The PDK used here is IHP SG13G2 with a modified .lib file: the timing, capacitance and power values were changed, while the .lef, .gds and wire RC files are unchanged. All results below are for the modified .lib, and differ from what the original PDK gives.

<file path="src/rtl/mem_bus_arbiter_if.sv">
// Bus bundle for the two-requester memory arbiter: requester ports m0/m1,
// the shared slave-side request/response and the registered grant vector.
interface mem_bus_arbiter_if #(
  parameter int AW = 32
);
  logic [AW-1:0] m0_address;
  logic          m0_read;
  logic          m0_write;
  logic [31:0]   m0_writedata;
  logic [3:0]    m0_byteenable;
  logic [31:0]   m0_readdata;
  logic          m0_waitrequest;

  logic [AW-1:0] m1_address;
  logic          m1_read;
  logic          m1_write;
  logic [31:0]   m1_writedata;
  logic [3:0]    m1_byteenable;
  logic [31:0]   m1_readdata;
  logic          m1_waitrequest;

  logic [AW-1:0] s_address;
  logic          s_read;
  logic          s_write;
  logic [31:0]   s_writedata;
  logic [3:0]    s_byteenable;
  logic [31:0]   s_readdata;
  logic          s_waitrequest;

  logic [1:0]    grant;

  modport arbiter (
    input  m0_address, m0_read, m0_write, m0_writedata, m0_byteenable,
    output m0_readdata, m0_waitrequest,
    input  m1_address, m1_read, m1_write, m1_writedata, m1_byteenable,
    output m1_readdata, m1_waitrequest,
    output s_address, s_read, s_write, s_writedata, s_byteenable,
    input  s_readdata, s_waitrequest,
    output grant
  );

  // Requester side: drives both m0/m1 request groups and observes the grant.
  modport master (
    output m0_address, m0_read, m0_write, m0_writedata, m0_byteenable,
    input  m0_readdata, m0_waitrequest,
    output m1_address, m1_read, m1_write, m1_writedata, m1_byteenable,
    input  m1_readdata, m1_waitrequest,
    input  grant
  );

  modport slave (
    input  s_address, s_read, s_write, s_writedata, s_byteenable,
    output s_readdata, s_waitrequest
  );
endinterface

</file>
<file path="src/rtl/mem_bus_arbiter.sv">
// Two-requester memory-bus arbiter: one grant per transfer, round-robin or
// fixed priority, combinational forwarding of the owner onto the shared bus.
module mem_bus_arbiter #(
  parameter bit RR_EN = 1'b1,
  parameter int AW    = 32
) (
  input  logic               clk,
  input  logic               reset,
  mem_bus_arbiter_if.arbiter bus
);

  localparam logic [1:0] ST_IDLE   = 2'd0;
  localparam logic [1:0] ST_GRANT0 = 2'd1;
  localparam logic [1:0] ST_GRANT1 = 2'd2;

  logic [1:0]    r_state;
  logic [1:0]    w_state_next;
  logic          r_lsp;
  logic          w_lsp_next;
  logic [1:0]    r_grant;
  logic          w_req0;
  logic          w_req1;
  logic          w_sel0;
  logic          w_sel1;
  logic [AW-1:0] w_s_address;

  assign w_req0 = bus.m0_read | bus.m0_write;
  assign w_req1 = bus.m1_read | bus.m1_write;

  always_comb begin
    w_state_next = r_state;
    w_lsp_next   = r_lsp;
    case (r_state)
      ST_IDLE: begin
        // On a tie, round-robin hands the bus to whoever was not served last.
        if (w_req0 && w_req1) begin
          w_state_next = (RR_EN && !r_lsp) ? ST_GRANT1 : ST_GRANT0;
        end else if (w_req0) begin
          w_state_next = ST_GRANT0;
        end else if (w_req1) begin
          w_state_next = ST_GRANT1;
        end
      end
      ST_GRANT0: begin
        if (!w_req0) begin
          w_state_next = ST_IDLE;
        end else if (!bus.s_waitrequest) begin
          w_state_next = ST_IDLE;
          w_lsp_next   = 1'b0;
        end
      end
      ST_GRANT1: begin
        if (!w_req1) begin
          w_state_next = ST_IDLE;
        end else if (!bus.s_waitrequest) begin
          w_state_next = ST_IDLE;
          w_lsp_next   = 1'b1;
        end
      end
      default: w_state_next = ST_IDLE;
    endcase
  end

  always_ff @(posedge clk) begin
    if (reset) begin
      r_state <= ST_IDLE;
      r_lsp   <= 1'b1;
      r_grant <= 2'b00;
    end else begin
      r_state <= w_state_next;
      r_lsp   <= w_lsp_next;
      r_grant <= {w_state_next == ST_GRANT1, w_state_next == ST_GRANT0};
    end
  end

  // Reset masks the forwarding path so an in-flight transfer drops in the reset cycle.
  assign w_sel0 = (r_state == ST_GRANT0) && !reset;
  assign w_sel1 = (r_state == ST_GRANT1) && !reset;

  assign w_s_address = w_sel0 ? bus.m0_address :
                       w_sel1 ? bus.m1_address : '0;

  assign bus.s_address    = w_s_address;
  assign bus.s_write      = (w_sel0 & bus.m0_write) | (w_sel1 & bus.m1_write);
  assign bus.s_read       = (w_sel0 & bus.m0_read & ~bus.m0_write) |
                            (w_sel1 & bus.m1_read & ~bus.m1_write);
  assign bus.s_writedata  = w_sel0 ? bus.m0_writedata :
                            w_sel1 ? bus.m1_writedata : 32'h0;
  assign bus.s_byteenable = w_sel0 ? bus.m0_byteenable :
                            w_sel1 ? bus.m1_byteenable : 4'h0;

  assign bus.m0_waitrequest = w_sel0 ? bus.s_waitrequest : 1'b1;
  assign bus.m1_waitrequest = w_sel1 ? bus.s_waitrequest : 1'b1;
  assign bus.m0_readdata    = w_sel0 ? bus.s_readdata : 32'h0;
  assign bus.m1_readdata    = w_sel1 ? bus.s_readdata : 32'h0;

  assign bus.grant = r_grant;

endmodule

</file>
<file path="src/flat_wrapper.sv">
// flat-port wrapper written by rule: the top's interface ports become plain ports
module mem_bus_arbiter_flat 
#(
  parameter bit RR_EN = 1'b1,
  parameter int AW    = 32
)
  (clk, reset, bus_m0_address, bus_m0_read, bus_m0_write, bus_m0_writedata, bus_m0_byteenable, bus_m0_readdata, bus_m0_waitrequest, bus_m1_address, bus_m1_read, bus_m1_write, bus_m1_writedata, bus_m1_byteenable, bus_m1_readdata, bus_m1_waitrequest, bus_s_address, bus_s_read, bus_s_write, bus_s_writedata, bus_s_byteenable, bus_s_readdata, bus_s_waitrequest, bus_grant);
  mem_bus_arbiter_if #(.AW(AW)) bus_i ();
  input  logic clk;
  input  logic reset;
  input wire logic [$bits(bus_i.m0_address)-1:0] bus_m0_address;
  input wire logic [$bits(bus_i.m0_read)-1:0] bus_m0_read;
  input wire logic [$bits(bus_i.m0_write)-1:0] bus_m0_write;
  input wire logic [$bits(bus_i.m0_writedata)-1:0] bus_m0_writedata;
  input wire logic [$bits(bus_i.m0_byteenable)-1:0] bus_m0_byteenable;
  output wire logic [$bits(bus_i.m0_readdata)-1:0] bus_m0_readdata;
  output wire logic [$bits(bus_i.m0_waitrequest)-1:0] bus_m0_waitrequest;
  input wire logic [$bits(bus_i.m1_address)-1:0] bus_m1_address;
  input wire logic [$bits(bus_i.m1_read)-1:0] bus_m1_read;
  input wire logic [$bits(bus_i.m1_write)-1:0] bus_m1_write;
  input wire logic [$bits(bus_i.m1_writedata)-1:0] bus_m1_writedata;
  input wire logic [$bits(bus_i.m1_byteenable)-1:0] bus_m1_byteenable;
  output wire logic [$bits(bus_i.m1_readdata)-1:0] bus_m1_readdata;
  output wire logic [$bits(bus_i.m1_waitrequest)-1:0] bus_m1_waitrequest;
  output wire logic [$bits(bus_i.s_address)-1:0] bus_s_address;
  output wire logic [$bits(bus_i.s_read)-1:0] bus_s_read;
  output wire logic [$bits(bus_i.s_write)-1:0] bus_s_write;
  output wire logic [$bits(bus_i.s_writedata)-1:0] bus_s_writedata;
  output wire logic [$bits(bus_i.s_byteenable)-1:0] bus_s_byteenable;
  input wire logic [$bits(bus_i.s_readdata)-1:0] bus_s_readdata;
  input wire logic [$bits(bus_i.s_waitrequest)-1:0] bus_s_waitrequest;
  output wire logic [$bits(bus_i.grant)-1:0] bus_grant;
  assign bus_i.m0_address = bus_m0_address;
  assign bus_i.m0_read = bus_m0_read;
  assign bus_i.m0_write = bus_m0_write;
  assign bus_i.m0_writedata = bus_m0_writedata;
  assign bus_i.m0_byteenable = bus_m0_byteenable;
  assign bus_m0_readdata = bus_i.m0_readdata;
  assign bus_m0_waitrequest = bus_i.m0_waitrequest;
  assign bus_i.m1_address = bus_m1_address;
  assign bus_i.m1_read = bus_m1_read;
  assign bus_i.m1_write = bus_m1_write;
  assign bus_i.m1_writedata = bus_m1_writedata;
  assign bus_i.m1_byteenable = bus_m1_byteenable;
  assign bus_m1_readdata = bus_i.m1_readdata;
  assign bus_m1_waitrequest = bus_i.m1_waitrequest;
  assign bus_s_address = bus_i.s_address;
  assign bus_s_read = bus_i.s_read;
  assign bus_s_write = bus_i.s_write;
  assign bus_s_writedata = bus_i.s_writedata;
  assign bus_s_byteenable = bus_i.s_byteenable;
  assign bus_i.s_readdata = bus_s_readdata;
  assign bus_i.s_waitrequest = bus_s_waitrequest;
  assign bus_grant = bus_i.grant;
  mem_bus_arbiter #(.RR_EN(RR_EN), .AW(AW)) u_core (.clk(clk), .reset(reset), .bus(bus_i));
endmodule
</file>
<file path="config.mk">
export PLATFORM = ihp-sg13g2
export DESIGN_NAME = mem_bus_arbiter_flat
export DESIGN_NICKNAME = d
export VERILOG_FILES = /design/src/rtl/mem_bus_arbiter_if.sv /design/src/rtl/mem_bus_arbiter.sv /design/src/flat_wrapper.sv
export SDC_FILE = /design/constraint.sdc
export NUM_CORES = 1
export LEC_CHECK = 0
export ABC_CLOCK_PERIOD_IN_PS = 1100
export BUFFER_PORTS_ARGS = -buffer_cell sg13g2_buf_4
export CORE_MARGIN = 20
export CORE_UTILIZATION = 32
export DETAILED_ROUTE_END_ITERATION = 12
export LIB_FILES = /design/modified/sg13g2_stdcell_typ_1p20V_25C.lib
export PLACE_DENSITY = 0.84
export SKIP_LAST_GASP = 1
export SLEW_MARGIN = 20
export SYNTH_ARGS = -nofsm -noshare
export SYNTH_HDL_FRONTEND = slang
export SYNTH_SLANG_ARGS = --single-unit
</file>
<file path="constraint.sdc">
create_clock -name clk -period 1.1 [get_ports clk]
set_input_delay 0.055 -clock clk [delete_from_list [all_inputs] [get_ports clk]]
set_output_delay 0.055 -clock clk [all_outputs]
set_load 0.005 [all_outputs]
</file>
<file path="ihp-sg13g2_excerpts/config.mk">
# Excerpt of ihp-sg13g2/config.mk
# A value set with ?= is a default, which the design's own settings replace.
export DONT_USE_CELLS += \
sg13g2_lgcp_1 \
sg13g2_sighold \
sg13g2_slgcp_1 \
sg13g2_dfrbp_2
export MIN_ROUTING_LAYER    ?= Metal2
export MAX_ROUTING_LAYER    ?= Metal5
</file>
<file path="ihp-sg13g2_excerpts/tech.lef">
# Excerpt of ihp-sg13g2/lef/sg13g2_tech.lef
LAYER Metal2
  TYPE ROUTING ;
  DIRECTION VERTICAL ;
  PITCH 0.48 ;
  WIDTH 0.20 ;
END Metal2
LAYER Metal3
  TYPE ROUTING ;
  DIRECTION HORIZONTAL ;
  PITCH 0.42 ;
  WIDTH 0.20 ;
END Metal3
LAYER Metal4
  TYPE ROUTING ;
  DIRECTION VERTICAL ;
  PITCH 0.48 ;
  WIDTH 0.20 ;
END Metal4
LAYER Metal5
  TYPE ROUTING ;
  DIRECTION HORIZONTAL ;
  PITCH 0.42 ;
  WIDTH 0.20 ;
END Metal5
# Excerpt of ihp-sg13g2/lef/sg13g2_stdcell.lef
SITE CoreSite
  CLASS CORE ;
  SIZE 0.48 BY 3.78 ;
END CoreSite
</file>
<file path="ihp-sg13g2_excerpts/setRC.tcl">
# Excerpt of ihp-sg13g2/setRC.tcl
# kohm/um and pF/um, for estimates until the routed wires are extracted.
set_layer_rc -layer Metal2 -resistance 2.53519E-03 -capacitance 1.69121E-04
set_layer_rc -layer Metal3 -resistance 1.54329E-03 -capacitance 1.82832E-04
set_layer_rc -layer Metal4 -resistance 6.31424E-04 -capacitance 1.66454E-04
set_layer_rc -layer Metal5 -resistance 6.84051E-04 -capacitance 8.57431E-05
set_wire_rc -signal -resistance 2.07259E-03 -capacitance 1.73072E-04
set_wire_rc -clock -resistance 2.48603E-03 -capacitance 1.44812E-04
</file>
<file path="ihp-sg13g2_excerpts/modified/cells.lib">
/* Modified .lib (not the original IHP SG13G2 values) */
/* Excerpt of the modified library that the flow read. Cells: for some kinds of gate, the type with
   the most instances after synthesis (run 1). Some cells of the worst setup path after synthesis
   (run 1) are included. Some of that path's arcs have their delay table, with only the index points
   near the path's slews and loads. Further tables are examples, with their first few index points
   only. Everything else is left out. */
/* /design/modified/sg13g2_stdcell_typ_1p20V_25C.lib (modified) */
library (sg13g2_stdcell_typ_1p20V_25C) {
  delay_model : table_lookup;
  capacitive_load_unit (1,pf);
  leakage_power_unit : "1pW";
  time_unit : "1ns";
  voltage_unit : "1V";
  input_threshold_pct_fall : 50;
  input_threshold_pct_rise : 50;
  nom_voltage : 1.2;
  output_threshold_pct_fall : 50;
  output_threshold_pct_rise : 50;
  slew_lower_threshold_pct_fall : 20;
  slew_lower_threshold_pct_rise : 20;
  slew_upper_threshold_pct_fall : 80;
  slew_upper_threshold_pct_rise : 80;
  power_lut_template (POWER_7x7ds1) {
    variable_1 : input_transition_time;
    variable_2 : total_output_net_capacitance;
  }
  lu_table_template (TIMING_DELAY_7x7ds1) {
    variable_1 : input_net_transition;
    variable_2 : total_output_net_capacitance;
  }
  cell (sg13g2_a22oi_1) {
    area : 10.8486;
    cell_leakage_power : 108.315;
    pin (Y) {
      direction : "output";
      function : "!((A1*A2)+(B1*B2))";
      timing () {
        related_pin : "A1";
        timing_sense : negative_unate;
        timing_type : combinational;
        cell_rise (TIMING_DELAY_7x7ds1) {
          index_1 ("0.0186, 0.0966, 0.174");
          index_2 ("0.001, 0.0234, 0.039");
          values ( \
            "0.0627273, 0.215238, 0.31986", \
            "0.0951525, 0.253873, 0.358927", \
            "0.114435, 0.286032, 0.392025" \
          );
        }
      }
    }
    pin (A1) {
      direction : "input";
      capacitance : 0.0041278;
      rise_capacitance : 0.00409716;
      fall_capacitance : 0.00415844;
    }
    pin (A2) {
      direction : "input";
      capacitance : 0.00411727;
      rise_capacitance : 0.00418559;
      fall_capacitance : 0.00404896;
    }
    pin (B1) {
      direction : "input";
      capacitance : 0.00404037;
      rise_capacitance : 0.00422282;
      fall_capacitance : 0.00385793;
    }
    pin (B2) {
      direction : "input";
      capacitance : 0.00401047;
      rise_capacitance : 0.00409479;
      fall_capacitance : 0.00392616;
    }
  }
  cell (sg13g2_and2_1) {
    area : 9.072;
    cell_leakage_power : 178.893;
    pin (X) {
      direction : "output";
      function : "(A*B)";
      timing () {
        related_pin : "A";
        timing_sense : positive_unate;
        timing_type : combinational;
        cell_rise (TIMING_DELAY_7x7ds1) {
          index_1 ("0.0186, 0.0966");
          index_2 ("0.001, 0.0234, 0.039");
          values ( \
            "0.0649715, 0.13238, 0.175209", \
            "0.0965175, 0.16488, 0.207635" \
          );
        }
      }
      internal_power () {
        related_pin : "B";
        rise_power (POWER_7x7ds1) {
          index_1 ("0.0186, 0.0966");
          index_2 ("0.001, 0.0234, 0.039");
          values ( \
            "0.00810521, 0.00852266, 0.0085251", \
            "0.00784949, 0.00822319, 0.00832311" \
          );
        }
      }
    }
    pin (A) {
      direction : "input";
      capacitance : 0.0032799;
      rise_capacitance : 0.00328224;
      fall_capacitance : 0.00327755;
    }
    pin (B) {
      direction : "input";
      capacitance : 0.00327159;
      rise_capacitance : 0.00334045;
      fall_capacitance : 0.00320273;
    }
  }
  cell (sg13g2_buf_1) {
    area : 7.2576;
    cell_leakage_power : 102.595;
    pin (X) {
      direction : "output";
      function : "A";
      timing () {
        related_pin : "A";
        timing_sense : positive_unate;
        timing_type : combinational;
        cell_rise (TIMING_DELAY_7x7ds1) {
          index_1 ("0.0186, 0.0966");
          index_2 ("0.0234, 0.039, 0.0648");
          values ( \
            "0.131459, 0.181136, 0.263134", \
            "0.17012, 0.219877, 0.301747" \
          );
        }
      }
    }
    pin (A) {
      direction : "input";
      capacitance : 0.00262553;
      rise_capacitance : 0.00265957;
      fall_capacitance : 0.0025915;
    }
  }
  cell (sg13g2_buf_4) {
    area : 14.5152;
    pin (X) {
      direction : "output";
      function : "A";
      timing () {
        related_pin : "A";
        timing_sense : positive_unate;
        timing_type : combinational;
        cell_rise (TIMING_DELAY_7x7ds1) {
          index_1 ("0.0966, 0.174");
          index_2 ("0.001, 0.0936");
          values ( \
            "0.128321, 0.215864", \
            "0.161959, 0.252321" \
          );
        }
      }
    }
    pin (A) {
      direction : "input";
      capacitance : 0.00429449;
      rise_capacitance : 0.00447667;
      fall_capacitance : 0.00411233;
    }
  }
  cell (sg13g2_dfrbpq_1) {
    area : 48.9888;
    cell_leakage_power : 336.941;
    pin (Q) {
      direction : "output";
      function : "IQ";
      timing () {
        related_pin : "CLK";
        timing_sense : non_unate;
        timing_type : rising_edge;
        cell_rise (TIMING_DELAY_7x7ds1) {
          index_1 ("0.0186, 0.0966");
          index_2 ("0.001, 0.0234, 0.039");
          values ( \
            "0.187574, 0.265867, 0.317846", \
            "0.23266, 0.311642, 0.363761" \
          );
        }
      }
    }
    pin (CLK) {
      direction : "input";
      capacitance : 0.00312974;
      rise_capacitance : 0.00335537;
      fall_capacitance : 0.0028665;
    }
    pin (D) {
      direction : "input";
      capacitance : 0.00160417;
      rise_capacitance : 0.00159277;
      fall_capacitance : 0.00161558;
    }
    pin (RESET_B) {
      direction : "input";
      capacitance : 0.00574793;
      rise_capacitance : 0.00575915;
      fall_capacitance : 0.00573857;
    }
    ff (IQ,IQN) {
      clear : "RESET_B'";
      clocked_on : "CLK";
      next_state : "D";
    }
  }
  cell (sg13g2_inv_1) {
    area : 5.4432;
    cell_leakage_power : 59.223;
    pin (Y) {
      direction : "output";
      function : "!(A)";
      timing () {
        related_pin : "A";
        timing_sense : negative_unate;
        timing_type : combinational;
        cell_rise (TIMING_DELAY_7x7ds1) {
          index_1 ("0.0186, 0.0966, 0.174");
          index_2 ("0.001, 0.0234");
          values ( \
            "0.0234438, 0.0967825", \
            "0.0454101, 0.145212", \
            "0.0563836, 0.183574" \
          );
        }
      }
    }
    pin (A) {
      direction : "input";
      capacitance : 0.00378503;
      rise_capacitance : 0.00385334;
      fall_capacitance : 0.00371674;
    }
  }
  cell (sg13g2_nand3_1) {
    area : 9.072;
    cell_leakage_power : 95.0314;
    pin (Y) {
      direction : "output";
      function : "!(A*B*C)";
      timing () {
        related_pin : "A";
        timing_sense : negative_unate;
        timing_type : combinational;
        cell_rise (TIMING_DELAY_7x7ds1) {
          index_1 ("0.0186, 0.0966, 0.174");
          index_2 ("0.001, 0.0234, 0.039");
          values ( \
            "0.0233129, 0.0813424, 0.12069", \
            "0.0448577, 0.120455, 0.161067", \
            "0.0555487, 0.151536, 0.196828" \
          );
        }
      }
      internal_power () {
        related_pin : "C";
        rise_power (POWER_7x7ds1) {
          index_1 ("0.0186, 0.0966, 0.174");
          index_2 ("0.001, 0.0234");
          values ( \
            "0.00332957, 0.00334644", \
            "0.003029, 0.00319539", \
            "0.00311378, 0.00311554" \
          );
        }
      }
    }
    pin (A) {
      direction : "input";
      capacitance : 0.00336933;
      rise_capacitance : 0.00341142;
      fall_capacitance : 0.00332725;
    }
    pin (B) {
      direction : "input";
      capacitance : 0.0035211;
      rise_capacitance : 0.00364444;
      fall_capacitance : 0.00339776;
    }
    pin (C) {
      direction : "input";
      capacitance : 0.00348563;
      rise_capacitance : 0.00362729;
      fall_capacitance : 0.00334397;
    }
  }
  cell (sg13g2_nor2_1) {
    area : 7.2576;
    cell_leakage_power : 77.9481;
    pin (Y) {
      direction : "output";
      function : "!(A+B)";
    }
    pin (A) {
      direction : "input";
      capacitance : 0.00276702;
      rise_capacitance : 0.00274108;
      fall_capacitance : 0.00279295;
    }
    pin (B) {
      direction : "input";
      capacitance : 0.00265634;
      rise_capacitance : 0.00272342;
      fall_capacitance : 0.00258926;
    }
  }
  cell (sg13g2_nor3_1) {
    area : 9.072;
    pin (Y) {
      direction : "output";
      function : "!(A+B+C)";
      timing () {
        related_pin : "A";
        timing_sense : negative_unate;
        timing_type : combinational;
        cell_rise (TIMING_DELAY_7x7ds1) {
          index_1 ("0.0186, 0.0966, 0.174");
          index_2 ("0.001, 0.0234");
          values ( \
            "0.0621809, 0.223238", \
            "0.0828954, 0.245417", \
            "0.0954755, 0.262993" \
          );
        }
      }
      timing () {
        related_pin : "B";
        timing_sense : negative_unate;
        timing_type : combinational;
        cell_fall (TIMING_DELAY_7x7ds1) {
          index_1 ("0.0966, 0.174, 0.3294");
          index_2 ("0.001, 0.0234, 0.039");
          values ( \
            "0.0449795, 0.0999662, 0.12897", \
            "0.0578227, 0.128551, 0.162522", \
            "0.0749047, 0.171606, 0.214964" \
          );
        }
      }
    }
    pin (A) {
      direction : "input";
      capacitance : 0.00273999;
      rise_capacitance : 0.00270282;
      fall_capacitance : 0.00277716;
    }
    pin (B) {
      direction : "input";
      capacitance : 0.00275026;
      rise_capacitance : 0.00274151;
      fall_capacitance : 0.00275901;
    }
    pin (C) {
      direction : "input";
      capacitance : 0.00263787;
      rise_capacitance : 0.00270832;
      fall_capacitance : 0.00256742;
    }
  }
  cell (sg13g2_o21ai_1) {
    area : 9.072;
    cell_leakage_power : 121.574;
    pin (Y) {
      direction : "output";
      function : "!((A1+A2)*B1)";
      timing () {
        related_pin : "A1";
        timing_sense : negative_unate;
        timing_type : combinational;
        cell_rise (TIMING_DELAY_7x7ds1) {
          index_1 ("0.0186, 0.0966, 0.174");
          index_2 ("0.001, 0.0234");
          values ( \
            "0.0915729, 0.306369", \
            "0.130627, 0.350764", \
            "0.156021, 0.388758" \
          );
        }
      }
      internal_power () {
        related_pin : "B1";
        rise_power (POWER_7x7ds1) {
          index_1 ("0.0186, 0.0966");
          index_2 ("0.001, 0.0234");
          values ( \
            "0.00215767, 0.00281199", \
            "0.00196227, 0.00251127" \
          );
        }
      }
    }
    pin (A1) {
      direction : "input";
      capacitance : 0.00380985;
      rise_capacitance : 0.00391452;
      fall_capacitance : 0.00370518;
    }
    pin (A2) {
      direction : "input";
      capacitance : 0.00377488;
      rise_capacitance : 0.00398612;
      fall_capacitance : 0.00356364;
    }
    pin (B1) {
      direction : "input";
      capacitance : 0.00362688;
      rise_capacitance : 0.00372857;
      fall_capacitance : 0.00352519;
    }
  }
  cell (sg13g2_or3_1) {
    area : 12.7008;
    cell_leakage_power : 157.281;
    pin (X) {
      direction : "output";
      function : "(A+B+C)";
      timing () {
        related_pin : "A";
        timing_sense : positive_unate;
        timing_type : combinational;
        cell_rise (TIMING_DELAY_7x7ds1) {
          index_1 ("0.0186, 0.0966");
          index_2 ("0.001, 0.0234");
          values ( \
            "0.0639108, 0.130875", \
            "0.104388, 0.171742" \
          );
        }
      }
    }
    pin (A) {
      direction : "input";
      capacitance : 0.00246452;
      rise_capacitance : 0.00247457;
      fall_capacitance : 0.00245448;
    }
    pin (B) {
      direction : "input";
      capacitance : 0.00240125;
      rise_capacitance : 0.00243616;
      fall_capacitance : 0.00236634;
    }
    pin (C) {
      direction : "input";
      capacitance : 0.00228293;
      rise_capacitance : 0.00237442;
      fall_capacitance : 0.00219144;
    }
  }
  cell (sg13g2_tiehi) {
    area : 7.2576;
    cell_leakage_power : 39.4849;
    pin (L_HI) {
      direction : "output";
      function : "1";
    }
  }
}
</file>
# results with the modified .lib
* The excerpt's cells in the synthesized netlist (run 1) *
cells by type
  cell type                      count  area (um^2)
  o21ai_1                        72     653.2
  inv_1                          72     391.9
  nand3_1                        69     626.0
  and2_1                         65     589.7
  buf_1                          13     94.3
  buf_4                          8      116.1
  nor2_1                         4      29.0
  dfrbpq_1                       3      147.0
  nor3_1                         2      18.1
  or3_1                          1      12.7
  a22oi_1                        1      10.8
  tiehi                          1      7.3
  types not in the excerpt (10)  21     321.1
  total                          332    3,017.3

* Slew, load and delay along the worst setup path after synthesis (run 1) *
OpenSTA, ideal clock, no wires.

launch
  path type = register to register
  launch clock arrival = 0.0000 ns

arcs
  cell type  pins    edge in and out  slew at the input (ns)  load (pF)  cell delay (ns)
  dfrbpq_1   CLK->Q  rise->rise       0.0000                  0.0218     0.2495
  buf_4      A->X    rise->rise       0.1166                  0.0284     0.1631
  buf_1      A->X    rise->rise       0.0555                  0.0346     0.1855
  nor3_1     B->Y    rise->fall       0.1699                  0.0028     0.0627
  nor3_1     A->Y    fall->rise       0.0402                  0.0016     0.0722

end of the path
  arrival time = 0.7330 ns
  data required time = 0.9491 ns
  slack = 0.2161 ns

# results with the modified .lib
==> flow_summary.toml, run 1 <==
[clock_network]
cts_hold_buffers = 0
clock_sinks = 3
cts_buffers = 3
cts_buffer_depth = 2
htreeDepth = 1
clockRootBuffer = "buf_4"

[die]
initial_core_util_pct = 34.5
fp.dieH_um = 137
ios = 313
num_rows = 24
die_x_um = 137

[timing]
grt-worst-endpoint = "bus_s_address[2]"
worstEndpointType = "primary output"

[run_status]
haltStage = "global routing (5_1_grt)"
status = "did not finish"
error = "[ERROR DPL-0038] Utilization greater than 100%, impossible to legalize"

[placement]
gp_congestion = 0.683
hpwl_um = 18300
place.port_buffers = 312
dp.cells = 667

[synthesis]
ys_warn_count = 1
synth_seq_cells = 3
netlist-cell-type-count = 22
synthTopCellsByArea = "o21ai_1 22%, nand3_1 21%, and2_1 20%"
syn_inst = 332
ys_seq_area_share_pct = 4.87
yosysTopAreaCellShare_pct = 21.6
syn_avg_cell_area_um2 = 9.09
syn_area_mm2 = 0.00302
synth_top_cell_by_area = "o21ai_1"

[global_routing]
grt_max_degree = 9
per-stage QoR:
stage	util [%]	worst slack (ns)	TNS, ns	area [um2]
floorplan	-	0.216	0	3030
global placement	88.4	0.00686	0	7740
detailed placement	88.4	-0.0520	-0.996	7740
CTS	97.0	-0.162	-11.96	8490
synth_stat cells (all sizes together):
| library cell | n |
|---|---|
| and2 | 65 |
| nand2 | 1 |
| o21ai | 72 |
| nand2b | 4 |
| nand4 | 1 |
| nand3 | 69 |
| inv | 72 |
| a22oi | 1 |
| nor4 | 1 |
| or3 | 1 |
| tiehi | 1 |
| dfrbpq | 3 |
| nor2b | 1 |
| nor3 | 3 |
| buf | 31 |
| nor2 | 5 |
| nand3b | 1 |
timing repair:
item,in CTS
setup buffers,9
gates resized for setup,77
endpoints found under the setup margin,136
pin swaps,24
logic make-up after synthesis:
family,Yosys count,synth area share (%)
compound gates,73,22.0
buf+inv,103,26.8
flops,3,4.87
other cells,1,0.241
simple gates,152,46.1
==> run 2: changes to the inputs <==
- PLACE_DENSITY: 0.84 -> default
- PLACE_DENSITY_LB_ADDON: default -> 0.15
# results with the modified .lib
==> run 2 against run 1 <==
  * The flow now finishes, with violations (negative setup slack)
  * Synthesized cell count unchanged
  * Synthesized area unchanged
==> flow_summary.toml, run 2 <==
[power]
p_clk_share_pct = 11.1
p_int_w = 0.00141
swShare_pct = 29.3
combPwrFrac_pct = 79.2
finalPower_w = 0.00199
switchingPower_w = 0.000584
ir_worst_vdd_mv = 2.50
power.leakage_nw = 173
pwr-share-seq_pct = 9.7
power.density_mw_per_mm2 = 234

[setup_path]
crit_chain = "inv_2 > nand3b_1 > buf_8 > buf_16 > buf_2 > o21ai_1 > buf_4"
crit_path_max_fanout = 6
cp_slowest_cell = "dfrbpq_2"
endpoint_kind = "output pin"
start_kind = "flip-flop"
critPathMaxStageDelay_ns = 0.24
crit_required_ns = 1.04
path_class = "reg2out"
cp.arrival_ns = 1.38
r2r_cells = 6

[die]
ios = 313
dieArea_mm2 = 0.0188
initial_core_util_pct = 34.5
die_x_um = 137
nWellTaps = 0
fp.dieH_um = 137
num_rows = 24
coreArea_mm2 = 0.00875

[min_path]
hp-class = "in2reg"
hold_depth = 2

[timing]
drv_slew = 0
slew_headroom_pct = 91.6
fmax_mhz = 696
hold_slack_ns = 0.0530
fin_tns_setup_ns = -26.31
drv_fanout = 0
fin_skew_ns = 0.00244
finalCriticalPeriod_ns = 1.44
tightest_slew_ns = 0.211
hold_viol_final = 0
period_share_pct = 131
rsz0062_at_grt = "true"
final.setup.worst_slack_ns = -0.337
setup-violations-final = 137

[clock_network]
cts_buffers = 3
clk_latency_ns = 0.19
clock_sinks = 3
cts_tree = "done"
htreeDepth = 1
clockRootBuffer = "buf_4"
cts_buffer_depth = 2
clk_pin_slew_worst_paths_ns = 0.04

[synthesis]
syn_inst = 332
netlist-cell-type-count = 22
ys.flop_type = "dfrbpq_1"
synth_top_cell_by_area = "o21ai_1"
ys_seq_area_share_pct = 4.87
ys_warn_count = 1
synth_commonest_cells = "72 x inv_1, 72 x o21ai_1, 69 x nand3_1, 65 x and2_1, 13 x buf_1"
syn_area_mm2 = 0.00302
synthTopCellsByArea = "o21ai_1 22%, nand3_1 21%, and2_1 20%"
yosysTopAreaCellShare_pct = 21.6
synth_seq_cells = 3
syn_avg_cell_area_um2 = 9.09

[layout]
drive_gt1_share_pct = 55.2
mostFrequentLayoutCell = "buf_4"
syn2layout_area_growth_pct = 182
diodes = 0
nets = 864
final_cell_mix = "316 x buf_4, 72 x o21ai_1, 71 x inv_1, 69 x nand3_1, 58 x and2_1"

[placement]
place_ws_ns = -0.0455
gp_congestion = 0.673
hpwl_um = 18400
place.port_buffers = 312

[drt]
ant_nets = 0
drtPass1Iterations = 4
drt_wl_total_um = 25700
via_per_inst = 6.19
drt_iter0_markers = 473
vias = 4257
drc = 0
wl_per_cell_um = 37.4

[run_status]
status = "complete, but fails checks"
violations = "negative setup slack"

[run]
maxCapViolCount = 0

[global_routing]
grt_pass1_wl_um = 29800
grt_use_total_pct = 14.7
grt_antenna_before_repair = 0
grt_pass1_vias = 3413
grt_max_degree = 9
overflow = 0
-- run 2: cell counts after synthesis --
Identical to the previous run, type by type.
-- run 2: layout make-up --
class                   instances  area [um2]
inverters                      72         394
fillers                        98         241
repair buffers                381        5830
clock buffers                   4        52.6
multi-input cells             225        2070
flip-flops and latches          3         151
tie cells                       3        21.8
-- run 2: cell families (layout without fill, tap and decap cells) --
| family | after synthesis | count (layout) | share of synthesized area [%] |
|---|---|---|---|
| other cells | 1 | 3 | 0.241 |
| compound gates | 73 | 73 | 22.0 |
| buf+inv | 103 | 457 | 26.8 |
| simple gates | 152 | 152 | 46.1 |
| flops | 3 | 3 | 4.87 |
-- run 2: repair_timing --
action	4_1_cts	5_1_grt
endpoints found under the setup margin	135	137
hold buffers	0	0
setup buffers	7	9
pin swaps	8	20
resized for setup	33	48
-- run 2: critical path, delay by kind of cell, from the launching register on --
| kind | cells | cell delay (ns) |
|---|---|---|
| buffers and inverters | 5 | 0.58 |
| and+or+nand+nor | 1 | 0.15 |
| DFF | 1 | 0.24 |
| AOI/OAI and AO/OA | 1 | 0.21 |
-- run 2: path summary, 6_finish.rpt --
check | endpoint | from | slack, ns
max | bus_s_address[17] | u_core.r_state[0] | -0.34
max reg2reg | u_core.r_lsp | u_core.r_state[0] | -0.01
min | u_core.bus.grant[1] | reset | 0.05
min reg2reg | u_core.r_state[0] | u_core.r_lsp | 0.47
-- run 2: routing by layer --
layer   global-route usage, %  up-vias  part of all wire (%)  wire (um)
Metal1                      -     1768                     -          -
Metal2                   38.3     2059                    49      12500
Metal3                   20.7      426                    39      10100
Metal4                   2.45        4                    12       3090
Metal5                      0        -                 0.035          9
-- run 2: power groups by stage --
stage,combinational (W),sequential (W),clock [W]
floorplan,0.000353,0.000193,0
global placement,0.00126,0.000191,0
detailed placement,0.00129,0.000191,0
CTS,0.00136,0.000192,0.000211
global route,0.00163,0.000194,0.000234
finish,0.00158,0.000194,0.000221
-- run 2: stage by stage --
| stage | instances | instance area, um2 | utilization, % |
|---|---|---|---|
| floorplan | 334 | 3030 | - |
| global placement | 669 | 7740 | 88.5 |
| detailed placement | 669 | 7740 | 88.5 |
| CTS | 679 | 8050 | 92.0 |
| global route | 688 | 8510 | 97.2 |
| finish | 688 | 8510 | 97.2 |
Note: power is estimated with default switching activity, not from simulation.
